Note: the PDK is modified. The flow below ran on ASAP7 with modified .lib files, in which the cells' delays, pin capacitances and power were randomly rescaled. The results are therefore not those of the original ASAP7. The other PDK files (.lef, .gds, wire RC) are unchanged.

### config.mk
export PLATFORM = asap7
export DESIGN_NAME = blink_tick_gen_flat
export DESIGN_NICKNAME = d
export VERILOG_FILES = /design/src/rtl/blink_tick_gen_pkg.sv /design/src/rtl/blink_tick_gen_if.sv /design/src/rtl/blink_tick_gen_key_debounce.sv /design/src/rtl/blink_tick_gen.sv /design/src/flat_wrapper.sv
export SDC_FILE = /design/constraint.sdc
export NUM_CORES = 1
export LEC_CHECK = 0
export BC_NLDM_LIB_FILES = /design/modified/asap7sc7p5t_AO_RVT_FF_nldm_211120.lib /design/modified/asap7sc7p5t_INVBUF_RVT_FF_nldm_220122.lib /design/modified/asap7sc7p5t_OA_RVT_FF_nldm_211120.lib /design/modified/asap7sc7p5t_SIMPLE_RVT_FF_nldm_211120.lib /design/modified/asap7sc7p5t_SEQ_RVT_FF_nldm_220123.lib
export BUFFER_PORTS_ARGS = -buffer_cell BUFx3_ASAP7_75t_R
export CORE_ASPECT_RATIO = 1.2
export CORE_MARGIN = 1.5
export CORE_UTILIZATION = 50
export CORNER = BC
export DETAILED_ROUTE_END_ITERATION = 7
export PLACE_DENSITY_LB_ADDON = 0.1
export SLEW_MARGIN = 20
export SYNTH_ARGS = -nofsm -noshare
export SYNTH_HDL_FRONTEND = slang
export SYNTH_SLANG_ARGS = --single-unit
export TNS_END_PERCENT = 1
### constraint.sdc
# times in ps, capacitances in fF
create_clock -name clk -period 360 [get_ports clk]
set_input_delay 18 -clock clk [delete_from_list [all_inputs] [get_ports clk]]
set_output_delay 18 -clock clk [all_outputs]
set_load 1 [all_outputs]
### src/rtl/blink_tick_gen_pkg.sv
// blink_pkg: shared types and constants for the LED blink pacing block.
// Build option: define BLINK_SIM_FAST_EN to force BASE_DIV=64 and
// DEBOUNCE_CYC=4 regardless of the parameters passed in.
package blink_pkg;

    // Rate index: 0 = slowest (BASE_DIV), 3 = fastest (BASE_DIV/8)
    typedef logic [1:0] rate_t;

    localparam int NUM_RATES        = 4;
    localparam int BASE_DIV_DEF     = 50_000_000;
    localparam int DEBOUNCE_CYC_DEF = 500_000;

`ifdef BLINK_SIM_FAST_EN
    localparam bit SIM_FAST = 1'b1;
`else
    localparam bit SIM_FAST = 1'b0;
`endif

    localparam int FAST_BASE_DIV     = 64;
    localparam int FAST_DEBOUNCE_CYC = 4;

    // Debounce FSM states
    typedef enum logic [1:0] {
        IDLE       = 2'd0,
        PRESS_WAIT = 2'd1,
        HELD       = 2'd2,
        REL_WAIT   = 2'd3
    } db_state_e;

    // Divider length actually built, after the fast-build override
    function automatic int eff_base_div(input int base_div);
        return SIM_FAST ? FAST_BASE_DIV : base_div;
    endfunction

    // Debounce length actually built, after the fast-build override
    function automatic int eff_debounce_cyc(input int debounce_cyc);
        return SIM_FAST ? FAST_DEBOUNCE_CYC : debounce_cyc;
    endfunction

endpackage

### src/rtl/blink_tick_gen_if.sv
// blink_tick_gen_if: raw pushbuttons in, pacing outputs to the LED FSM.
// master = the tick generator, slave = the board/LED side.
interface blink_tick_gen_if;
    import blink_pkg::*;

    logic  key_rate_n;   // raw, active-low, asynchronous to clk
    logic  key_pause_n;  // raw, active-low, asynchronous to clk
    logic  tick;         // one-cycle enable for the LED FSM
    rate_t rate_sel;     // current rate index
    logic  paused;       // 1 = ticking suspended

    modport master (
        input  key_rate_n,
        input  key_pause_n,
        output tick,
        output rate_sel,
        output paused
    );

    modport slave (
        output key_rate_n,
        output key_pause_n,
        input  tick,
        input  rate_sel,
        input  paused
    );

endinterface

### src/rtl/blink_tick_gen_key_debounce.sv
// key_debounce: 2-flop synchroniser followed by a press/release debounce
// FSM. Emits exactly one single-cycle press_o per accepted physical press;
// a held key produces no repeats, and a release must also be stable for
// DEBOUNCE_CYC cycles before another press can be recognised.
module key_debounce
    import blink_pkg::*;
#(
    parameter int DEBOUNCE_CYC = 4
) (
    input  logic clk,
    input  logic rst_n,
    input  logic key_n_i,
    output logic press_o
);

    localparam int             CNT_W    = $clog2(DEBOUNCE_CYC + 1);
    localparam logic [CNT_W-1:0] CNT_LAST = CNT_W'(DEBOUNCE_CYC - 1);

    logic [1:0]       sync_q;
    logic             synced;
    db_state_e        state_q, state_d;
    logic [CNT_W-1:0] cnt_q, cnt_d;

    // Synchroniser; resets to the released level so reset never looks like a press
    always_ff @(posedge clk or negedge rst_n) begin
        if (!rst_n) begin
            sync_q <= 2'b11;
        end else begin
            sync_q <= {sync_q[0], key_n_i};
        end
    end

    assign synced = sync_q[1];

    // FSM state and stability counter registers
    always_ff @(posedge clk or negedge rst_n) begin
        if (!rst_n) begin
            state_q <= IDLE;
            cnt_q   <= '0;
        end else begin
            state_q <= state_d;
            cnt_q   <= cnt_d;
        end
    end

    // Next state; press_o fires in the cycle the low level has been stable long enough
    always_comb begin
        state_d = state_q;
        cnt_d   = cnt_q;
        press_o = 1'b0;
        case (state_q)
            IDLE: begin
                if (!synced) begin
                    cnt_d   = '0;
                    state_d = PRESS_WAIT;
                end
            end
            PRESS_WAIT: begin
                if (synced) begin
                    state_d = IDLE;
                end else if (cnt_q == CNT_LAST) begin
                    press_o = 1'b1;
                    state_d = HELD;
                end else begin
                    cnt_d = cnt_q + 1'b1;
                end
            end
            HELD: begin
                if (synced) begin
                    cnt_d   = '0;
                    state_d = REL_WAIT;
                end
            end
            REL_WAIT: begin
                if (!synced) begin
                    state_d = HELD;
                end else if (cnt_q == CNT_LAST) begin
                    state_d = IDLE;
                end else begin
                    cnt_d = cnt_q + 1'b1;
                end
            end
            default: begin
                state_d = IDLE;
                cnt_d   = '0;
            end
        endcase
    end

endmodule

### src/rtl/blink_tick_gen.sv
// blink_tick_gen: produces a registered one-cycle clock-enable 'tick' for
// the LED blink FSM. Period is BASE_DIV >> rate_sel clk cycles. A debounced
// rate key steps rate_sel 0..3 (wrapping) and restarts the period; a
// debounced pause key freezes the divider without losing its position.
// Build option: BLINK_SIM_FAST_EN overrides BASE_DIV=64, DEBOUNCE_CYC=4.
// BASE_DIV must be a multiple of 8 (so every rate divides evenly) and >= 8;
// DEBOUNCE_CYC must be >= 2.
module blink_tick_gen
    import blink_pkg::*;
#(
    parameter int BASE_DIV     = BASE_DIV_DEF,
    parameter int DEBOUNCE_CYC = DEBOUNCE_CYC_DEF
) (
    input  logic              clk,
    input  logic              rst_n,
    blink_tick_gen_if.master  bus
);

    localparam int BD_EFF = eff_base_div(BASE_DIV);
    localparam int DC_EFF = eff_debounce_cyc(DEBOUNCE_CYC);
    localparam int CNT_W  = $clog2(BD_EFF);

    logic             rate_press;
    logic             pause_press;

    logic [CNT_W-1:0] cnt_q, cnt_d;
    logic [CNT_W-1:0] period_last;
    rate_t            rate_q, rate_d;
    logic             paused_q, paused_d;
    logic             tick_q, tick_d;

    key_debounce #(.DEBOUNCE_CYC(DC_EFF)) u_db_rate (
        .clk     (clk),
        .rst_n   (rst_n),
        .key_n_i (bus.key_rate_n),
        .press_o (rate_press)
    );

    key_debounce #(.DEBOUNCE_CYC(DC_EFF)) u_db_pause (
        .clk     (clk),
        .rst_n   (rst_n),
        .key_n_i (bus.key_pause_n),
        .press_o (pause_press)
    );

    // Terminal count for the selected rate: (BASE_DIV >> rate) - 1
    assign period_last = CNT_W'((BD_EFF >> rate_q) - 1);

    // Divider, rate and pause registers
    always_ff @(posedge clk or negedge rst_n) begin
        if (!rst_n) begin
            cnt_q    <= '0;
            rate_q   <= '0;
            paused_q <= 1'b0;
            tick_q   <= 1'b0;
        end else begin
            cnt_q    <= cnt_d;
            rate_q   <= rate_d;
            paused_q <= paused_d;
            tick_q   <= tick_d;
        end
    end

    // A rate press wins over a terminal count (no tick, restart from 0) and
    // applies even while paused. Pause uses the pre-press paused state, so a
    // pause landing on the terminal count still lets that tick through.
    always_comb begin
        cnt_d    = cnt_q;
        rate_d   = rate_q;
        tick_d   = 1'b0;
        paused_d = paused_q ^ pause_press;
        if (rate_press) begin
            rate_d = (rate_q == rate_t'(NUM_RATES - 1)) ? '0 : rate_q + 1'b1;
            cnt_d  = '0;
        end else if (!paused_q) begin
            if (cnt_q == period_last) begin
                tick_d = 1'b1;
                cnt_d  = '0;
            end else begin
                cnt_d = cnt_q + 1'b1;
            end
        end
    end

    assign bus.tick     = tick_q;
    assign bus.rate_sel = rate_q;
    assign bus.paused   = paused_q;

endmodule
### src/flat_wrapper.sv
// flat-port wrapper written by rule: the top's interface ports become plain ports
module blink_tick_gen_flat import blink_pkg::*;
#(
    parameter int BASE_DIV     = BASE_DIV_DEF,
    parameter int DEBOUNCE_CYC = DEBOUNCE_CYC_DEF
)
  (clk, rst_n, bus_key_rate_n, bus_key_pause_n, bus_tick, bus_rate_sel, bus_paused);
  blink_tick_gen_if bus_i ();
  input  logic clk;
  input  logic rst_n;
  input wire logic [$bits(bus_i.key_rate_n)-1:0] bus_key_rate_n;
  input wire logic [$bits(bus_i.key_pause_n)-1:0] bus_key_pause_n;
  output wire logic [$bits(bus_i.tick)-1:0] bus_tick;
  output wire logic [$bits(bus_i.rate_sel)-1:0] bus_rate_sel;
  output wire logic [$bits(bus_i.paused)-1:0] bus_paused;
  assign bus_i.key_rate_n = bus_key_rate_n;
  assign bus_i.key_pause_n = bus_key_pause_n;
  assign bus_tick = bus_i.tick;
  assign bus_rate_sel = bus_i.rate_sel;
  assign bus_paused = bus_i.paused;
  blink_tick_gen #(.BASE_DIV(BASE_DIV), .DEBOUNCE_CYC(DEBOUNCE_CYC)) u_core (.clk(clk), .rst_n(rst_n), .bus(bus_i));
endmodule
### asap7_excerpts/config.mk
# Some lines of asap7/config.mk
# A value set with ?= is a default, which the design's own settings replace.
export DONT_USE_CELLS          = *x1p*_ASAP7* *xp*_ASAP7*
export DONT_USE_CELLS          += SDF* ICG*
export PLACE_DENSITY ?= 0.60
export MIN_ROUTING_LAYER       ?= M2
export MIN_CLK_ROUTING_LAYER   ?= M4
export MAX_ROUTING_LAYER       ?= M7
### asap7_excerpts/tech.lef
# Some lines of asap7/lef/asap7_tech_1x_201209.lef
LAYER M1
  TYPE ROUTING ;
  DIRECTION VERTICAL ;
  PITCH 0.036 ;
  WIDTH 0.018 ;
END M1
LAYER M2
  TYPE ROUTING ;
  DIRECTION HORIZONTAL ;
  WIDTH 0.018 ;
  PITCH 0.045 0.036 ;
END M2
LAYER M3
  TYPE ROUTING ;
  DIRECTION VERTICAL ;
  PITCH 0.036 ;
  WIDTH 0.018 ;
END M3
LAYER M4
  TYPE ROUTING ;
  DIRECTION HORIZONTAL ;
  PITCH 0.048 ;
  WIDTH 0.024 ;
END M4
LAYER M5
  TYPE ROUTING ;
  DIRECTION VERTICAL ;
  PITCH 0.048 ;
  WIDTH 0.024 ;
END M5
LAYER M6
  TYPE ROUTING ;
  DIRECTION HORIZONTAL ;
  PITCH 0.064 ;
  WIDTH 0.032 ;
END M6
LAYER M7
  TYPE ROUTING ;
  DIRECTION VERTICAL ;
  PITCH 0.064 ;
  WIDTH 0.032 ;
  TYPE ROUTING ;
  DIRECTION VERTICAL ;
END M7
# Some lines of asap7/lef/asap7sc7p5t_28_R_1x_220121a.lef
SITE asap7sc7p5t
  CLASS CORE ;
  SIZE 0.054 BY 0.270 ;
END asap7sc7p5t
### asap7_excerpts/setRC.tcl
# Some lines of asap7/setRC.tcl
# kohm/um and fF/um, for estimates until the routed wires are extracted.
set_layer_rc -layer M2 -resistance 4.62311E-02 -capacitance 1.84542E-01
set_layer_rc -layer M3 -resistance 3.63251E-02 -capacitance 1.53955E-01
set_layer_rc -layer M4 -resistance 2.03083E-02 -capacitance 1.89434E-01
set_layer_rc -layer M5 -resistance 1.93005E-02 -capacitance 1.71593E-01
set_layer_rc -layer M6 -resistance 1.18619E-02 -capacitance 1.76146E-01
set_layer_rc -layer M7 -resistance 1.25311E-02 -capacitance 1.47030E-01
set_wire_rc -signal -resistance 3.23151E-02 -capacitance 1.73323E-01
set_wire_rc -clock -resistance 5.13971E-02 -capacitance 1.44549E-01
### asap7_excerpts/modified/cells.lib
/* modified .lib: these are not the original PDK's values */
/* An excerpt, not the whole library; the values are the modified ones that the flow read. It holds,
   for a selection of cell families, the type with the most instances after synthesis (run 1). Some
   cells of the worst setup path after layout (run 1) are included. Delay tables are given for some
   arcs of that path, cut to the rows and columns near its slews and loads. Where several tables fit
   an arc's edges, the slowest sets its delay; tables that set no delay on this path are left out.
   Further tables are examples, with their first few index points only. All files have the units and
   conditions of the first. Everything else is left out. */
/* /design/modified/asap7sc7p5t_AO_RVT_FF_nldm_211120.lib (modified) */
library (asap7sc7p5t_AO_RVT_FF_nldm_211120) {
  delay_model : table_lookup;
  capacitive_load_unit (1,ff);
  leakage_power_unit : "1pW";
  time_unit : "1ps";
  voltage_unit : "1V";
  input_threshold_pct_fall : 50;
  input_threshold_pct_rise : 50;
  nom_voltage : 0.77;
  output_threshold_pct_fall : 50;
  output_threshold_pct_rise : 50;
  slew_lower_threshold_pct_fall : 10;
  slew_lower_threshold_pct_rise : 10;
  slew_upper_threshold_pct_fall : 90;
  slew_upper_threshold_pct_rise : 90;
  lu_table_template (delay_template_7x7_x1) {
    variable_1 : input_net_transition;
    variable_2 : total_output_net_capacitance;
  }
  cell (AO21x1_ASAP7_75t_R) {
    area : 0.08748;
    leakage_power () {
      value : 85.2957;
    }
    pin (Y) {
      direction : output;
      function : "(A1 * A2) + (B)";
      max_capacitance : 46.08;
    }
    pin (A1) {
      direction : input;
      capacitance : 0.620008;
      rise_capacitance : 0.620008;
      fall_capacitance : 0.611597;
    }
    pin (A2) {
      direction : input;
      capacitance : 0.634173;
      rise_capacitance : 0.634173;
      fall_capacitance : 0.634001;
    }
    pin (B) {
      direction : input;
      capacitance : 0.634463;
      rise_capacitance : 0.626818;
      fall_capacitance : 0.634463;
    }
  }
  cell (AOI21x1_ASAP7_75t_R) {
    area : 0.11664;
    pin (Y) {
      direction : output;
      function : "(!A1 * !B) + (!A2 * !B)";
      max_capacitance : 23.04;
      timing () {
        related_pin : "B";
        timing_sense : negative_unate;
        timing_type : combinational;
        when : "(A1 * !A2)";
        cell_fall (delay_template_7x7_x1) {
          index_1 ("10, 20");
          index_2 ("5.76, 11.52, 23.04");
          values ( \
            "14.8525, 24.1959, 42.6805", \
            "17.7453, 27.1231, 45.6684" \
          );
        }
      }
    }
    pin (A1) {
      direction : input;
      capacitance : 1.23979;
      rise_capacitance : 1.22328;
      fall_capacitance : 1.23979;
    }
    pin (A2) {
      direction : input;
      capacitance : 1.08977;
      rise_capacitance : 1.08884;
      fall_capacitance : 1.08977;
    }
    pin (B) {
      direction : input;
      capacitance : 1.24162;
      rise_capacitance : 1.24162;
      fall_capacitance : 1.23913;
    }
  }
}
/* /design/modified/asap7sc7p5t_INVBUF_RVT_FF_nldm_220122.lib (modified) */
library (asap7sc7p5t_INVBUF_RVT_FF_nldm_211120) {
  lu_table_template (delay_template_7x7_x1) {
    variable_1 : input_net_transition;
    variable_2 : total_output_net_capacitance;
  }
  cell (BUFx2_ASAP7_75t_R) {
    area : 0.0729;
    leakage_power () {
      value : 45.2289;
    }
    pin (Y) {
      direction : output;
      function : "A";
      max_capacitance : 92.16;
      timing () {
        related_pin : "A";
        timing_sense : positive_unate;
        timing_type : combinational;
        cell_rise (delay_template_7x7_x1) {
          index_1 ("5, 10, 20");
          index_2 ("1.44, 2.88, 5.76");
          values ( \
            "7.05815, 8.33019, 10.5858", \
            "7.90625, 9.17505, 11.432", \
            "9.40924, 10.6701, 12.9214" \
          );
        }
      }
    }
    pin (A) {
      direction : input;
      capacitance : 0.54819;
      rise_capacitance : 0.54819;
      fall_capacitance : 0.547871;
    }
  }
  cell (INVx1_ASAP7_75t_R) {
    area : 0.04374;
    leakage_power () {
      value : 33.9208;
    }
    pin (Y) {
      direction : output;
      function : "!A";
      max_capacitance : 46.08;
      timing () {
        related_pin : "A";
        timing_sense : negative_unate;
        timing_type : combinational;
        cell_rise (delay_template_7x7_x1) {
          index_1 ("40, 80");
          index_2 ("0.72, 1.44");
          values ( \
            "7.99199, 10.6165", \
            "10.7419, 14.3452" \
          );
        }
      }
    }
    pin (A) {
      direction : input;
      capacitance : 0.574321;
      rise_capacitance : 0.57429;
      fall_capacitance : 0.574321;
    }
  }
}
/* /design/modified/asap7sc7p5t_OA_RVT_FF_nldm_211120.lib (modified) */
library (asap7sc7p5t_OA_RVT_FF_nldm_211120) {
  lu_table_template (delay_template_7x7_x1) {
    variable_1 : input_net_transition;
    variable_2 : total_output_net_capacitance;
  }
  power_lut_template (power_template_7x7_x1) {
    variable_1 : input_transition_time;
    variable_2 : total_output_net_capacitance;
  }
  cell (OA211x2_ASAP7_75t_R) {
    area : 0.11664;
    pin (Y) {
      direction : output;
      function : "(A1 * B * C) + (A2 * B * C)";
      max_capacitance : 92.16;
      timing () {
        related_pin : "C";
        timing_sense : positive_unate;
        timing_type : combinational;
        when : "(A1 * A2 * B)";
        cell_fall (delay_template_7x7_x1) {
          index_1 ("40, 80, 160, 320");
          index_2 ("1.44, 2.88");
          values ( \
            "24.599, 26.4415", \
            "32.1961, 34.1565", \
            "43.2251, 45.3817", \
            "59.6955, 62.122" \
          );
        }
      }
    }
    pin (A1) {
      direction : input;
      capacitance : 0.622341;
      rise_capacitance : 0.617135;
      fall_capacitance : 0.622341;
    }
    pin (A2) {
      direction : input;
      capacitance : 0.655982;
      rise_capacitance : 0.655577;
      fall_capacitance : 0.655982;
    }
    pin (B) {
      direction : input;
      capacitance : 0.50257;
      rise_capacitance : 0.50257;
      fall_capacitance : 0.494835;
    }
    pin (C) {
      direction : input;
      capacitance : 0.51435;
      rise_capacitance : 0.51435;
      fall_capacitance : 0.505013;
    }
  }
  cell (OAI21x1_ASAP7_75t_R) {
    area : 0.11664;
    leakage_power () {
      value : 65.018;
    }
    pin (Y) {
      direction : output;
      function : "(!A1 * !A2) + (!B)";
      max_capacitance : 46.08;
      internal_power () {
        related_pin : "B";
        when : "(!A1 * A2)";
        rise_power (power_template_7x7_x1) {
          index_1 ("5, 10");
          index_2 ("0.72, 1.44");
          values ( \
            "0.502131, 0.51184", \
            "0.490498, 0.496357" \
          );
        }
      }
    }
    pin (A1) {
      direction : input;
      capacitance : 1.42509;
      rise_capacitance : 1.42509;
      fall_capacitance : 1.40866;
    }
    pin (A2) {
      direction : input;
      capacitance : 1.24076;
      rise_capacitance : 1.23925;
      fall_capacitance : 1.24076;
    }
    pin (B) {
      direction : input;
      capacitance : 1.58572;
      rise_capacitance : 1.58501;
      fall_capacitance : 1.58572;
    }
  }
}
/* /design/modified/asap7sc7p5t_SIMPLE_RVT_FF_nldm_211120.lib (modified) */
library (asap7sc7p5t_SIMPLE_RVT_FF_nldm_250407) {
  lu_table_template (delay_template_7x7) {
    variable_1 : input_net_transition;
    variable_2 : total_output_net_capacitance;
  }
  power_lut_template (power_template_7x7) {
    variable_1 : input_transition_time;
    variable_2 : total_output_net_capacitance;
  }
  cell (AND3x1_ASAP7_75t_R) {
    area : 0.08748;
    cell_leakage_power : 34.1756;
    leakage_power () {
      value : 34.1756;
    }
    pin (Y) {
      direction : output;
      function : "(A * B * C)";
      max_capacitance : 46.08;
      timing () {
        related_pin : "A";
        timing_sense : positive_unate;
        timing_type : combinational;
        cell_rise (delay_template_7x7) {
          index_1 ("5, 10, 20");
          index_2 ("0.72, 1.44, 2.88");
          values ( \
            "13.4689, 15.6579, 19.3959", \
            "14.5427, 16.7195, 20.4516", \
            "16.6711, 18.8594, 22.6033" \
          );
        }
      }
    }
    pin (A) {
      direction : input;
      capacitance : 0.738254;
      rise_capacitance : 0.737237;
      fall_capacitance : 0.738254;
    }
    pin (B) {
      direction : input;
      capacitance : 0.692065;
      rise_capacitance : 0.692065;
      fall_capacitance : 0.679442;
    }
    pin (C) {
      direction : input;
      capacitance : 0.729321;
      rise_capacitance : 0.729321;
      fall_capacitance : 0.71583;
    }
  }
  cell (NAND2x1_ASAP7_75t_R) {
    area : 0.08748;
    cell_leakage_power : 62.0694;
    leakage_power () {
      value : 62.0694;
    }
    pin (Y) {
      direction : output;
      function : "(!A) + (!B)";
      max_capacitance : 46.08;
      timing () {
        related_pin : "A";
        timing_sense : negative_unate;
        timing_type : combinational;
        cell_rise (delay_template_7x7) {
          index_1 ("5, 10, 20");
          index_2 ("0.72, 1.44, 2.88");
          values ( \
            "6.1264, 7.70819, 10.7829", \
            "7.42124, 9.01248, 12.1082", \
            "9.7125, 11.6058, 14.8236" \
          );
        }
      }
    }
    pin (A) {
      direction : input;
      capacitance : 1.23004;
      rise_capacitance : 1.23004;
      fall_capacitance : 1.19165;
    }
    pin (B) {
      direction : input;
      capacitance : 1.23183;
      rise_capacitance : 1.22999;
      fall_capacitance : 1.23183;
    }
  }
  cell (NOR2x1_ASAP7_75t_R) {
    area : 0.08748;
    cell_leakage_power : 40.8269;
    leakage_power () {
      value : 40.8269;
    }
    pin (Y) {
      direction : output;
      function : "(!A * !B)";
      max_capacitance : 46.08;
      timing () {
        related_pin : "A";
        timing_sense : negative_unate;
        timing_type : combinational;
        cell_rise (delay_template_7x7) {
          index_1 ("5, 10, 20");
          index_2 ("0.72, 1.44, 2.88");
          values ( \
            "3.50086, 4.47556, 6.38194", \
            "4.12969, 5.1355, 7.05141", \
            "4.93982, 6.13902, 8.26792" \
          );
        }
      }
    }
    pin (A) {
      direction : input;
      capacitance : 1.31822;
      rise_capacitance : 1.27383;
      fall_capacitance : 1.31822;
    }
    pin (B) {
      direction : input;
      capacitance : 1.33607;
      rise_capacitance : 1.33607;
      fall_capacitance : 1.3337;
    }
  }
  cell (OR3x1_ASAP7_75t_R) {
    area : 0.08748;
    cell_leakage_power : 60.4296;
    leakage_power () {
      value : 60.4296;
    }
    pin (Y) {
      direction : output;
      function : "(A) + (B) + (C)";
      max_capacitance : 46.08;
      internal_power () {
        related_pin : "C";
        rise_power (power_template_7x7) {
          index_1 ("5, 10");
          index_2 ("0.72, 1.44, 2.88");
          values ( \
            "0.448452, 0.463127, 0.475172", \
            "0.437288, 0.448957, 0.462779" \
          );
        }
      }
    }
    pin (A) {
      direction : input;
      capacitance : 0.634084;
      rise_capacitance : 0.634084;
      fall_capacitance : 0.632893;
    }
    pin (B) {
      direction : input;
      capacitance : 0.594791;
      rise_capacitance : 0.583416;
      fall_capacitance : 0.594791;
    }
    pin (C) {
      direction : input;
      capacitance : 0.62688;
      rise_capacitance : 0.614168;
      fall_capacitance : 0.62688;
    }
  }
  cell (OR5x1_ASAP7_75t_R) {
    area : 0.11664;
    pin (Y) {
      direction : output;
      function : "(A) + (B) + (C) + (D) + (E)";
      max_capacitance : 46.08;
      timing () {
        related_pin : "D";
        timing_sense : positive_unate;
        timing_type : combinational;
        cell_fall (delay_template_7x7) {
          index_1 ("20, 40");
          index_2 ("1.44, 2.88");
          values ( \
            "26.1128, 29.7628", \
            "28.1142, 31.7844" \
          );
        }
      }
    }
    pin (A) {
      direction : input;
      capacitance : 0.55032;
      rise_capacitance : 0.55032;
      fall_capacitance : 0.548473;
    }
    pin (B) {
      direction : input;
      capacitance : 0.506804;
      rise_capacitance : 0.495751;
      fall_capacitance : 0.506804;
    }
    pin (C) {
      direction : input;
      capacitance : 0.50486;
      rise_capacitance : 0.493271;
      fall_capacitance : 0.50486;
    }
    pin (D) {
      direction : input;
      capacitance : 0.505254;
      rise_capacitance : 0.492765;
      fall_capacitance : 0.505254;
    }
    pin (E) {
      direction : input;
      capacitance : 0.5448;
      rise_capacitance : 0.531515;
      fall_capacitance : 0.5448;
    }
  }
  cell (TIEHIx1_ASAP7_75t_R) {
    area : 0.04374;
    cell_leakage_power : 0.683228;
    leakage_power () {
      value : 0.683228;
    }
    pin (H) {
      direction : output;
      function : "1";
    }
  }
  cell (XOR2x2_ASAP7_75t_R) {
    area : 0.16038;
    cell_leakage_power : 97.7864;
    leakage_power () {
      value : 97.7864;
    }
    pin (Y) {
      direction : output;
      function : "(A * !B) + (!A * B)";
      max_capacitance : 92.16;
      timing () {
        related_pin : "A";
        timing_sense : non_unate;
        timing_type : combinational;
        cell_rise (delay_template_7x7) {
          index_1 ("5, 10");
          index_2 ("1.44, 2.88, 5.76");
          values ( \
            "19.9503, 22.183, 25.9839", \
            "21.2175, 23.4539, 27.254" \
          );
        }
      }
    }
    pin (A) {
      direction : input;
      capacitance : 1.06553;
      rise_capacitance : 0.983029;
      fall_capacitance : 1.06553;
    }
    pin (B) {
      direction : input;
      capacitance : 1.15746;
      rise_capacitance : 1.15746;
      fall_capacitance : 1.15046;
    }
  }
}
/* /design/modified/asap7sc7p5t_SEQ_RVT_FF_nldm_220123.lib (modified) */
library (asap7sc7p5t_SEQ_RVT_FF_nldm_220123) {
  lu_table_template (delay_template_7x7) {
    variable_1 : input_net_transition;
    variable_2 : total_output_net_capacitance;
  }
  power_lut_template (passive_power_template_7x1) {
    variable_1 : input_transition_time;
  }
  cell (DFFASRHQNx1_ASAP7_75t_R) {
    area : 0.37908;
    leakage_power () {
      value : 169.697;
    }
    pin (QN) {
      direction : output;
      function : "IQN";
      max_capacitance : 46.08;
      timing () {
        related_pin : "CLK";
        timing_sense : non_unate;
        timing_type : rising_edge;
        cell_fall (delay_template_7x7) {
          index_1 ("5, 10, 20");
          index_2 ("2.88, 5.76");
          values ( \
            "28.054, 33.8339", \
            "28.9767, 34.7549", \
            "30.6595, 36.438" \
          );
        }
      }
    }
    pin (CLK) {
      direction : input;
      capacitance : 0.613845;
      rise_capacitance : 0.613845;
      fall_capacitance : 0.613609;
      internal_power () {
        when : "(!D * !RESETN * !SETN * !QN)";
        rise_power (passive_power_template_7x1) {
          index_1 ("5, 10");
          values ( \
            "0.66231, 0.652727" \
          );
        }
      }
    }
    pin (D) {
      direction : input;
      capacitance : 0.760583;
      rise_capacitance : 0.760583;
      fall_capacitance : 0.757023;
    }
    pin (RESETN) {
      direction : input;
      capacitance : 0.979549;
      rise_capacitance : 0.979549;
      fall_capacitance : 0.97637;
    }
    pin (SETN) {
      direction : input;
      capacitance : 1.42064;
      rise_capacitance : 1.41777;
      fall_capacitance : 1.42064;
    }
    ff (IQN,IQNN) {
      clear : "!SETN";
      clocked_on : "CLK";
      next_state : "!D";
      preset : "!RESETN";
    }
  }
}
Results with the modified .lib:
# Word-level counts from Yosys, hierarchy flattened
# Cells that the tools add are included.
[totals] reg_bits=76 latchBits=0 mem_bits_rw=0 mem_bits_ro=0 in_bits=4 output_inout_bits=4 memories=0
[op_classes] add_sub_neg=5 mul=0 div_mod_pow=0 n_lt_le_gt_ge=0 n_eq_ne=23 n_shift=1 muxes=39 bitwise_logic=1 n_reduce_logical=6
[ops] op="19-bit two-way mux" n=10
[ops] op="19-bit case mux with 4 select lines" n=2
[ops] op="26-bit two-way mux" n=3
[ops] op="19-bit by 1-bit adder with 19-bit output, second input constant" n=2
[ops] op="19-bit equality test, second input constant" n=2
[ops] op="26-bit by 1-bit adder with 26-bit output, second input constant" n=1
[ops] op="26-bit equality test" n=1
[ops] op="2-bit two-way mux" n=13
[ops] op="26-bit by 2-bit >> shifter with 26-bit output, first input constant" n=1
[ops] op="26-bit by 2-bit subtractor with 26-bit output, second input constant" n=1
[ops] op="2-bit != test, second input constant" n=8
[ops] op="2-bit case mux with 4 select lines" n=2
[ops] op="4-bit AND reduction" n=4
[ops] op="3-bit != test, second input constant" n=4
[ops] op="2-bit equality test, second input constant" n=5
[ops] op="1-bit two-way mux" n=9
[ops] op="2-bit by 1-bit equality test with 1-bit output, second input constant" n=2
[ops] op="2-bit logical NOT" n=2
[ops] op="2-bit by 1-bit adder with 2-bit output, second input constant" n=1
[ops] op="2-bit by 1-bit != test with 1-bit output, second input constant" n=1
[ops] op="1-bit bitwise XOR" n=1

# Longest topological paths before layout
# Gate-level depths: netlist (run 1).
[logic_depth] depth_word=6 mapped_depth=9 ltp_nobuf=8

# By module
# From an unflattened synthesis (run 1), not the netlist that was laid out.
[unflattened] hier_cells=502 area_unflattened_um2=69.517
[by_module_without_submodules] module="key_debounce" n_inst=2 cells_per_inst=153 area_per_inst_um2=21.243
[by_module_without_submodules] module="blink_tick_gen" n_inst=1 cells_per_inst=196 area_per_inst_um2=27.031

# Least setup slack after synthesis (run 1)
# No wires, ideal clock.
[synth_timing] path_kind="flip-flop to flip-flop" startpoint="register u_core.u_db_rate.cnt_q[0]" endpoint="register u_core.cnt_q[20]" arrival_ps=175.9 t_required_ps=351.3 path_slack_ps=175.4 stages_incl_launch_ff=9 n_path_buf=2 period_less_slack_ps=184.6 cell_sequence="DFFASRHQNx1 -> OR5x1 -> BUFx3 -> OR5x1 -> OR5x2 -> BUFx6f -> AO21x1 -> XOR2x2 -> AND2x4"
[synth_between] elab_chain_len=5 elab_cells_between_ends=6 classes_between="eq/ne: 2; mux: 4"
[synth_lines] item="start, declared" line="blink_tick_gen_key_debounce.sv:22" rtl="logic [CNT_W-1:0] cnt_q, cnt_d;"
[synth_lines] item="start signal, assigned" line="blink_tick_gen_key_debounce.sv:42" rtl="cnt_q <= cnt_d;"
[synth_lines] item="19-bit equality test *" line="blink_tick_gen_key_debounce.sv:61" rtl="end else if (cnt_q == CNT_LAST) begin"
[synth_lines] item="1-bit two-way mux *" line="blink_tick_gen_key_debounce.sv:61"
[synth_lines] item="1-bit two-way mux *" line="blink_tick_gen_key_debounce.sv:59" rtl="if (synced) begin"
[synth_lines] item="1-bit two-way mux *" line="blink_tick_gen_key_debounce.sv:51" rtl="case (state_q)"
[synth_lines] item="2-bit by 1-bit != test with 1-bit output (no source line) or 26-bit two-way mux (tied branches)"
[synth_lines] item="end signal, assigned" line="blink_tick_gen.sv:57" rtl="cnt_q <= cnt_d;"
[synth_lines] item="end, declared" line="blink_tick_gen.sv:26" rtl="logic [CNT_W-1:0] cnt_q, cnt_d;"
# Every way passes the cells marked *; elsewhere a longest branch is shown, timed or not.
# A chain may end at the register's enable or synchronous reset.

# Final worst setup path (run 1)
[layout_timing] startpoint="register u_core.u_db_rate.cnt_q[0]" endpoint="register u_core.cnt_q[7]"
# Same word-level chain as after synthesis.

# Cells and area after synthesis (run 1), for the excerpt's cell types
[synth_cell_usage] cell_type="DFFASRHQNx1" n=76 area_um2=28.810
[synth_cell_usage] cell_type="INVx1" n=43 area_um2=1.881
[synth_cell_usage] cell_type="OR3x1" n=30 area_um2=2.624
[synth_cell_usage] cell_type="AND3x1" n=29 area_um2=2.537
[synth_cell_usage] cell_type="AO21x1" n=27 area_um2=2.362
[synth_cell_usage] cell_type="OAI21x1" n=25 area_um2=2.916
[synth_cell_usage] cell_type="NAND2x1" n=20 area_um2=1.750
[synth_cell_usage] cell_type="BUFx2" n=20 area_um2=1.458
[synth_cell_usage] cell_type="NOR2x1" n=18 area_um2=1.575
[synth_cell_usage] cell_type="XOR2x2" n=12 area_um2=1.925
[synth_cell_usage] cell_type="OR5x1" n=11 area_um2=1.283
[synth_cell_usage] cell_type="OA211x2" n=9 area_um2=1.050
[synth_cell_usage] cell_type="AOI21x1" n=5 area_um2=0.583
[synth_cell_usage] cell_type="TIEHIx1" n=1 area_um2=0.044
[synth_cell_usage] cell_type="other types (25)" n=108 area_um2=13.078
[synth_cell_usage] cell_type="total" n=434 area_um2=63.875

# Slew, load and delay along the final worst setup path (run 1)
# Extracted parasitics: loads include the wires, and delays are computed at the effective capacitance, not at the whole load.
[layout_launch] path_kind="flip-flop to flip-flop" launch_clk_at_ps=24.9
[layout_arcs] cell_type="DFFASRHQNx1" arc="CLK -> QN" edges="rise -> fall" input_wire_delay_ps=0.0 input_slew_ps=10.4 load_cap_fF=4.72 arc_delay_ps=32.6
[layout_arcs] cell_type="OR5x1" arc="A -> Y" edges="fall -> fall" input_wire_delay_ps=0.3 input_slew_ps=22.8 load_cap_fF=6.31 arc_delay_ps=33.4
[layout_arcs] cell_type="OR5x1" arc="D -> Y" edges="fall -> fall" input_wire_delay_ps=0.3 input_slew_ps=28.9 load_cap_fF=2.57 arc_delay_ps=29.8
[layout_arcs] cell_type="OR5x2" arc="C -> Y" edges="fall -> fall" input_wire_delay_ps=0.2 input_slew_ps=15.4 load_cap_fF=21.06 arc_delay_ps=47.8
[layout_arcs] cell_type="INVx1" arc="A -> Y" edges="fall -> rise" input_wire_delay_ps=3.1 input_slew_ps=50.9 load_cap_fF=1.26 arc_delay_ps=10.9
[layout_arcs] cell_type="AOI21x1" arc="B -> Y" edges="rise -> fall" input_wire_delay_ps=0.0 input_slew_ps=13.1 load_cap_fF=18.89 arc_delay_ps=35.3
[layout_arcs] cell_type="OA211x2" arc="C -> Y" edges="fall -> fall" input_wire_delay_ps=1.7 input_slew_ps=86.8 load_cap_fF=0.94 arc_delay_ps=32.4
[layout_capture] arrival_ps=252.7 t_required_ps=382.7 path_slack_ps=130.0

Results with the modified .lib:
==> flow_summary_export.csv, run 1 <==
group,metric,value,unit
status,status,"finished clean",
synth,yosysWarnings,1,
die,fp.dieArea,205,sq um
final_layout,multi_input_area,30.9,sq um
sta,fmax,4.35,GHz
synth,synth_cells,434,
pwr,p_per_area,10600,nW/um^2
routing,m2Wirelength,393,um
die,initial_core_util,51.2,%
synth,ys_types,39,
synth,syn-cell-area,63.9,sq um
die,ios,8,
clocking,cts_buffers,9,
pwr,irDropWorstVdd,3230,uV
setup_path,worst_setup_path_start_kind,"flop",
final_layout,seq_area,28.8,sq um
global_routing,grt_start_max_net_pins,77,
final_layout,instances_no_fill,603,
final_layout,fillers,673,
setup_path,crit_fanout,24,
setup_path,max_stage_delay,48,ps
die,core.rowCount,45,
sta,hold_violations,0,
setup_path,cp.required,383,ps
clocking,postCtsSetupRepairBufs,0,
pwr,p_leak,25.6,nW
final_layout,insertedDiodeCount,0,
sta,fin_setup_tns,0,ps
placement,gp_congestion,0.517,
synth,ys_seq_area_share,45.1,%
setup_path,arrival,253,ps
setup_path,endpoint_kind,"flop",
setup_path,crit_top_cell,"OR5x1",
die,die-width,13.3,um
die,die_h,15.4,um
global_routing,grt_use_total,6.44,%
final_layout,finalNetCount,512,
global_routing,grt_pass1_vias,3819,
setup_path,crit_slowest_cell,"OR5x2",
sta,setup_viol,0,
sta,clock_skew,2.16,ps
clocking,cts_max_level,3,
global_routing,overflow,0,
placement,dpl.cell_count,581,
hold_path,worstHoldPathType,"input pin to asynchronous set/reset pin",
clocking,clkSinkCount,76,
synth,ys_ff_latch,76,
final_layout,post_route_cells_drive_above_1_share,22.0,%
clocking,clock_latency,26,ps
clocking,root_buffer,"BUFx4",
setup_path,critPathKind,"flop to flop",
sta,slew_violations,0,
routing,vias,4039,
clocking,cts_tree,"done",
routing,via_per_inst,6.70,
routing,wirelength,1.03,mm
routing,dr.pass1.iters,3,
sta,tightestPinTransition,112,ps
placement,dp_hpwl,726,um
sta,max-slew-margin-rel,64.9,%
routing,drtIter0Drc,107,
synth,postSynthAreaPerCell,0.147,sq um
die,coreArea,125,sq um
routing,drcViolationCount,0,
final_layout,area_delta_synth_final,11.2,%
clocking,clockBufferDepth,2,
routing,wl_per_cell,1.70,um
routing,dr_wl_m3,558,um
placement,port_buffers,7,
routing,ant_nets,0,
job,maxCapViolations,0,
sta,rsz0062_at_grt,"no",
final_layout,fin_util,57.0,%
routing,dr_wl_m4,56,um
setup_path,path_cells,"OR5x1, OR5x1, OR5x2, INVx1, AOI21x1, OA211x2",
clocking,clk_pin_slew_worst_paths,12,ps
global_routing,grt_pass1_wl,1.74,mm
sta,timing.final.crit_share,63.9,%
sta,fin_crit,230,ps
[synthesized netlist by cell type (all sizes together)]
master | number | area, sq um
AOI221 | 2 | 0.408
OA211 | 9 | 1.05
AOI21 | 5 | 0.583
NAND2 | 22 | 2.04
AND2 | 22 | 2.22
DFFASRHQN | 76 | 28.8
XOR2 | 12 | 1.92
OR5 | 12 | 1.41
AND4 | 2 | 0.204
NOR2 | 18 | 1.57
OA21 | 10 | 1.02
AOI211 | 3 | 0.525
INV | 45 | 2.06
OAI22 | 1 | 0.146
AND5 | 4 | 0.467
AND3 | 32 | 2.84
NAND3 | 2 | 0.452
OR2 | 9 | 0.787
OAI21 | 25 | 2.92
NOR3 | 1 | 0.160
OR3 | 31 | 2.73
OA31 | 2 | 0.437
XNOR2 | 15 | 2.48
AO21 | 27 | 2.36
BUF | 25 | 2.04
TIEHI | 1 | 0.0437
OR4 | 18 | 1.84
AO32 | 3 | 0.350
[worst max-delay path: cells and delay by family (launching register included)]
family / cells / cell delay (ps)
AO/OA/AOI/OAI: 2 / 68
buffers and inverters: 1 / 11
flip-flops: 1 / 33
AND/OR/NAND/NOR: 3 / 111
[registers in the layout, indices dropped and copies added, names as in the netlist]
register	cells
u_core.cnt_q	26
u_core.u_db_pause.cnt_q	19
u_core.u_db_rate.cnt_q	19
u_core.bus.rate_sel	2
u_core.u_db_pause.state_q	2
u_core.u_db_pause.sync_q	2
u_core.u_db_rate.state_q	2
u_core.u_db_rate.sync_q	2
u_core.bus.paused	1
u_core.bus.tick	1
[cells by family after synthesis]
kind of cell / share of synthesized area, %
AO/OA/AOI/OAI: 15.3
XOR/XNOR: 6.89
buffers and inverters: 6.41
flip-flops: 45.1
other: 0.0685
AND/OR/NAND/NOR: 26.2
[through the flow]
stage                     hold WS (ps)  instance area, sq um  worst slack, ps  total power [mW]
after global placement            17.6                  68.4              133             0.443
after floorplan                   2.53                  67.2              175             0.433
after global routing             0.559                  71.0              122             0.769
after CTS                         2.32                  70.7              130             0.754
after detailed placement          17.6                  68.4              131             0.443
final                            0.616                  71.0              130             0.753
[final cells by class]
class,count,area share (%)
Multi-Input combinational cell,287,43.5
Sequential cell,76,40.6
Tie cell,76,4.68
Tap cell,90,3.69
Inverter,45,2.89
Clock buffer,14,2.57
Timing Repair Buffer,13,1.83
Clock inverter,2,0.267
[layout by cell type, fill, tap and decap left out, types with 10 or more instances in the layout]
master       count
OR4x1           18
OAI21x1         25
NOR2x1          18
OR3x1           30
AND2x2          17
AND3x1          29
AO21x1          27
OA21x2          10
XNOR2x2         10
TIEHIx1         76
XOR2x2          12
OR5x1           11
INVx1           43
NAND2x1         20
DFFASRHQNx1     76
[what timing repair did]
action                    4_1_cts  5_1_grt
hold endpoints to repair        2       15
resized for setup               0        0
hold buffers                    4        1
[path summary, 6_finish.rpt]
path / slack (ps) / end / start / depth (start not counted)
worst min register to register: 19 / u_core.u_db_rate.sync_q[1]$_DFF_PN1_ / u_core.u_db_rate.sync_q[0]$_DFF_PN1_ / 1
worst max register to register: 130 / u_core.cnt_q[7]$_DFFE_PN0P_ / u_core.u_db_rate.cnt_q[0]$_DFFE_PN0P_ / 6
min in group clk: 3 / u_core.u_db_pause.sync_q[0]$_DFF_PN1_ / bus_key_pause_n / 3
worst min-delay path: 0.6 / u_core.cnt_q[0]$_DFFE_PN0P_ / rst_n / 2
max in group asynchronous: 296 / u_core.u_db_rate.sync_q[0]$_DFF_PN1_ / rst_n / 3
worst max-delay path: 130 / u_core.cnt_q[7]$_DFFE_PN0P_ / u_core.u_db_rate.cnt_q[0]$_DFFE_PN0P_ / 6
[layer usage]
layer	GRT usage, %	up-vias	share of wire, %
M1	-	1562	-
M3	14.2	161	54
M4	1.17	15	5.5
M6	0	0	0
M2	13.6	2301	38
M5	2.15	0	1.8
M7	0	-	0
[power breakdown]
part           internal (mW)  switching (mW)
Combinational         0.0165          0.0309
Clock                  0.186           0.129
Sequential             0.384         0.00743
No activity file was read; power rests on OpenSTA's default activity.
==> inputs of run 2 (changes only) <==
Clock period 360 ps to 240 ps, I/O delays scaled along.
Results with the modified .lib:
==> run 2 against run 1 <==
Effect of this change: core utilization up 0.60 points; clock-buffer cell count down 1; sequential cell count is the same; first-iteration DRC count fell by 12%; fmax is 8.1% higher; worst setup slack worse by 100 ps; wire length grew 2.9%; die area is the same; register-to-register slack got worse by 100 ps; global-route usage is essentially flat; clock skew up 0.96 ps.
==> flow_summary_export.csv, run 2 (synthesis gave the netlist of run 1 again) <==
group,metric,value,unit
sta,clock_skew,3.12,ps
placement,preCtsSetupSlack,29.3,ps
placement,dp_hpwl,737,um
routing,vias,4066,
sta,max-slew-margin-rel,76.0,%
pwr,power_frac_comb,6.4,%
sta,timing.final.crit_share,88.6,%
routing,dr.pass1.iters,3,
clocking,cts_buffers,9,
pwr,irDropWorstVdd,6200,uV
pwr,pwr-share-seq,51.2,%
setup_path,arrival,230,ps
sta,rsz0062_at_grt,"no",
setup_path,crit_fanout,17,
clocking,postCtsSetupRepairBufs,0,
setup_path,crit_top_cell,"OR5x1",
setup_path,path_cells,"OR5x1, BUFx3, OR5x1, OR5x2, AO21x1, OAI21x1, AND3x2",
status,status,"finished clean",
sta,setup_viol,0,
final_layout,area_delta_synth_final,12.4,%
final_layout,post_route_cells_drive_above_1_share,23.2,%
job,maxCapViolations,0,
setup_path,crit_buf_inv,1,
die,fp.dieArea,205,sq um
final_layout,finalNetCount,521,
sta,fmax,4.70,GHz
global_routing,grt_pass1_wl,1.72,mm
global_routing,grt_start_max_net_pins,77,
global_routing,grt_pass1_vias,3788,
global_routing,overflow,0,
sta,slew_violations,0,
clocking,clkSinkCount,76,
routing,ant_nets,0,
clocking,cts.repair.resized,0,
final_layout,top_register,"u_core.cnt_q",
routing,wirelength,1.06,mm
clocking,root_buffer,"BUFx4",
die,die-width,13.3,um
pwr,p_leak,26.1,nW
pwr,power.internal,0.893,mW
setup_path,endpoint_kind,"flop",
setup_path,max_stage_delay,43,ps
sta,final.setup.worst_slack,27.3,ps
clocking,clock_latency,27,ps
setup_path,critPathTopFamily,"simple AND/OR/NAND/NOR gates",
clocking,cts_tree,"done",
routing,wl_per_cell,1.73,um
placement,gp_congestion,0.507,
pwr,p_per_area,15900,nW/um^2
hold_path,worstHoldPathType,"input pin to asynchronous set/reset pin",
die,ios,8,
sta,fin_setup_tns,0,ps
clocking,clk_pin_slew_worst_paths,11,ps
global_routing,grt_use_total,6.40,%
final_layout,final_cell_mix,"DFFASRHQNx1 (76), TIEHIx1 (76), INVx1 (43)",
sta,tightestPinTransition,77.0,ps
setup_path,cp.required,257,ps
routing,drcViolationCount,0,
clocking,postCtsHoldBufs,6,
pwr,net-switching-power,0.252,mW
setup_path,crit_slowest_cell,"OR5x2",
routing,dr_wl_m4,52,um
routing,via_per_inst,6.65,
routing,dr_wl_m3,573,um
clocking,clockBufferDepth,2,
clocking,cts_max_level,3,
die,coreArea,125,sq um
final_layout,reg.largest.list,"u_core.cnt_q x26, u_core.u_db_pause.cnt_q x19, u_core.u_db_rate.cnt_q x19",
placement,port_buffers,7,
setup_path,critPathKind,"flop to flop",
sta,hold_violations,0,
sta,fin_crit,213,ps
die,core.rowCount,45,
setup_path,worst_setup_path_start_kind,"flop",
final_layout,largest_reg_flops,26,
die,initial_core_util,51.2,%
die,die_h,15.4,um
routing,drtIter0Drc,94,
routing,m2Wirelength,415,um
pwr,pwr-share-clk,42.3,%
final_layout,insertedDiodeCount,0,
pwr,power_switching_share,22.0,%
## run 2: cell type report
cell class / instances / area, sq um
Timing Repair Buffer: 22 / 2.01
Tap cell: 90 / 2.62
Clock buffer: 13 / 1.85
Fill cell: 686 / 52.9
Sequential cell: 76 / 28.8
Inverter: 45 / 2.06
Multi-Input combinational cell: 287 / 30.9
Clock inverter: 2 / 0.190
Tie cell: 76 / 3.32
## run 2: per-layer routing
layer	share of wire [%]	track usage, %	vias up
M4	4.9	1.42	14
M5	1.3	1.69	0
M3	54	13.9	117
M2	39	14.0	2355
M1	-	-	1580
M6	0	0	0
M7	0	0	-
## run 2: tightest hold or removal path, stage by stage
cell and delay, ps:
BUFx2 5, BUFx2 6, BUFx2 6, BUFx3 9
## run 2: through the flow
| stage | util, % | area [sq um] | total power, mW | hold slack [ps] | cells |
|---|---|---|---|---|---|
| 4_1_cts | 57.1 | 71.2 | 1.14 | 2.33 | 606 |
| 3_5_place_dp | 55.1 | 68.7 | 0.665 | 11.6 | 585 |
| 3_3_place_gp | 55.1 | 68.7 | 0.664 | 11.6 | 585 |
| 2_1_floorplan | - | 67.2 | 0.650 | -3.47 | 509 |
| 5_1_grt | 57.6 | 71.8 | 1.17 | 1.61 | 611 |
| 6_report | 57.6 | 71.8 | 1.14 | 2.56 | 611 |
## run 2: worst paths after layout
path	startpoint	endpoint	slack (ps)	cells after the start
worst min-delay path	rst_n	u_core.u_db_pause.cnt_q[17]$_DFFE_PN0P_	3	4
max in group asynchronous	rst_n	u_core.u_db_rate.sync_q[0]$_DFF_PN1_	195	5
worst min register to register	u_core.u_db_rate.sync_q[0]$_DFF_PN1_	u_core.u_db_rate.sync_q[1]$_DFF_PN1_	19	1
worst max register to register	u_core.u_db_rate.cnt_q[0]$_DFFE_PN0P_	u_core.cnt_q[13]$_DFFE_PN0P_	27	7
worst max-delay path	u_core.u_db_rate.cnt_q[0]$_DFFE_PN0P_	u_core.cnt_q[13]$_DFFE_PN0P_	27	7
min in group clk	bus_key_rate_n	u_core.u_db_rate.sync_q[0]$_DFF_PN1_	3	4
## run 2: power groups by stage
stage / Combinational [mW] / Sequential [mW] / Clock [mW]
after CTS: 0.0686 / 0.587 / 0.488
after global placement: 0.0653 / 0.599 / 0
after global routing: 0.0782 / 0.587 / 0.504
after detailed placement: 0.0655 / 0.599 / 0
after floorplan: 0.0543 / 0.595 / 0
final: 0.0738 / 0.586 / 0.484
==> inputs of run 3 (changes only) <==
Settings changed: RECOVER_POWER from default to 50.
Results with the modified .lib:
==> run 3 against run 2 <==
Effect of this change: sequential cell count unchanged; die area did not move; global-route usage stayed put; clock skew about the same; worst hold slack improved by 0.36 ps.
==> flow_summary_export.csv, run 3 (synthesis gave the netlist of run 1 again) <==
group,metric,value,unit
routing,ant_nets,0,
global_routing,overflow,0,
die,initial_core_util,51.2,%
hold_path,worstHoldPathType,"input pin to flop",
sta,clock_skew,3.14,ps
die,core.rowCount,45,
clocking,postCtsSetupRepairBufs,0,
routing,vias,4067,
setup_path,crit_top_cell,"OR5x1",
clocking,clkSinkCount,76,
global_routing,grt_pass1_vias,3788,
sta,slew_violations,0,
setup_path,crit_slowest_cell,"OR5x2",
clocking,root_buffer,"BUFx4",
sta,setup_viol,0,
setup_path,endpoint_kind,"flop",
routing,drcViolationCount,0,
setup_path,path_cells,"OR5x1, BUFx3, OR5x1, OR5x2, AO21x1, OAI21x1, AND3x2",
sta,rsz0062_at_grt,"no",
setup_path,crit_fanout,17,
routing,via_per_inst,6.66,
sta,max-slew-margin-rel,54.3,%
placement,port_buffers,7,
pwr,irDropWorstVdd,6200,uV
placement,dp_hpwl,737,um
final_layout,largest_reg_flops,26,
sta,hold-worst-slack,2.92,ps
pwr,p_leak,25.9,nW
pwr,p_per_area,16000,nW/um^2
status,status,"finished clean",
setup_path,arrival,230,ps
placement,gp_congestion,0.507,
global_routing,grt_start_max_net_pins,77,
setup_path,critPathKind,"flop to flop",
setup_path,worst_setup_path_start_kind,"flop",
clocking,cts_buffers,9,
die,coreArea,125,sq um
sta,fin_crit,213,ps
die,die-width,13.3,um
final_layout,final_cell_mix,"DFFASRHQNx1 (76), TIEHIx1 (76), INVx1 (43)",
final_layout,reg.largest.list,"u_core.cnt_q x26, u_core.u_db_pause.cnt_q x19, u_core.u_db_rate.cnt_q x19",
clocking,cts.repair.resized,0,
die,fp.dieArea,205,sq um
clocking,cts_max_level,3,
sta,hold_violations,0,
clocking,clockBufferDepth,2,
routing,wirelength,1.05,mm
setup_path,cp.required,257,ps
final_layout,post_route_cells_drive_above_1_share,23.2,%
global_routing,grt_pass1_wl,1.72,mm
clocking,clk_pin_slew_worst_paths,12,ps
final_layout,top_register,"u_core.cnt_q",
sta,tightestPinTransition,146,ps
routing,wl_per_cell,1.72,um
sta,timing.final.crit_share,88.7,%
job,maxCapViolations,0,
final_layout,area_delta_synth_final,11.9,%
routing,drtIter0Drc,93,
setup_path,max_stage_delay,43,ps
final_layout,insertedDiodeCount,0,
final_layout,finalNetCount,521,
routing,dr.pass1.iters,3,
sta,fin_setup_tns,0,ps
die,ios,8,
clocking,clock_latency,27,ps
clocking,cts_tree,"done",
global_routing,grt_use_total,6.40,%
sta,fmax,4.70,GHz
die,die_h,15.4,um
-- run 3: timing repair --
| action | CTS | global route |
|---|---|---|
| setup endpoints to repair | 0 | 0 |
| endpoints found under the hold margin | 2 | 22 |
| hold buffers | 6 | 4 |
-- run 3: where the power goes --
part           internal (mW)  switching [mW]  leakage [nW]
combinational         0.0238          0.0468          17.9
sequential             0.575          0.0114          6.97
clock                  0.291           0.193         0.984
-- run 3: final cells by class --
class                           instances  area, sq um
Clock buffer                           13         1.85
Clock inverter                          2        0.190
Fill cell                             692         53.2
Inverter                               45         2.06
Multi-Input combinational cell        287         30.9
Sequential cell                        76         28.8
Tap cell                               90         2.62
Tie cell                               76         3.32
Timing Repair Buffer                   22         1.72
-- run 3: metal layers --
metal / GRT usage [%] / wire [um] / up-vias
M1: - / - / 1580
M2: 14.0 / 412 / 2350
M4: 1.42 / 51 / 15
M7: 0 / 0 / -
M3: 13.9 / 574 / 122
M5: 1.69 / 14 / 0
M6: 0 / 0 / 0
-- run 3: stage by stage --
step | utilization [%] | instances | setup slack [ps] | power, mW | area [sq um]
6_report | 57.4 | 611 | 27.1 | 1.14 | 71.5
5_1_grt | 57.4 | 611 | 23.2 | 1.17 | 71.5
4_1_cts | 57.1 | 606 | 28.2 | 1.14 | 71.2
3_5_place_dp | 55.1 | 585 | 29.3 | 0.665 | 68.7
3_3_place_gp | 55.1 | 585 | 32.0 | 0.664 | 68.7
2_1_floorplan | - | 509 | 55.4 | 0.650 | 67.2
-- run 3: worst paths after layout --
check                                                 startpoint  slack, ps  cells after the start                                      end
max                        u_core.u_db_rate.cnt_q[0]$_DFFE_PN0P_         27                      7             u_core.cnt_q[13]$_DFFE_PN0P_
min reg2reg                 u_core.u_db_rate.sync_q[0]$_DFF_PN1_         18                      1     u_core.u_db_rate.sync_q[1]$_DFF_PN1_
min                                               bus_key_rate_n          3                      4     u_core.u_db_rate.sync_q[0]$_DFF_PN1_
max reg2reg                u_core.u_db_rate.cnt_q[0]$_DFFE_PN0P_         27                      7             u_core.cnt_q[13]$_DFFE_PN0P_
max in group asynchronous                                  rst_n        156                      5     u_core.u_db_rate.sync_q[0]$_DFF_PN1_
min in group asynchronous                                  rst_n          3                      4  u_core.u_db_pause.cnt_q[16]$_DFFE_PN0P_
-- run 3: critical path: cells and delay by family (launching register included) --
| kind | cells | cell delay [ps] |
|---|---|---|
| compound gates | 2 | 50 |
| buf+inv | 1 | 9 |
| flops | 1 | 33 |
| simple gates | 4 | 109 |
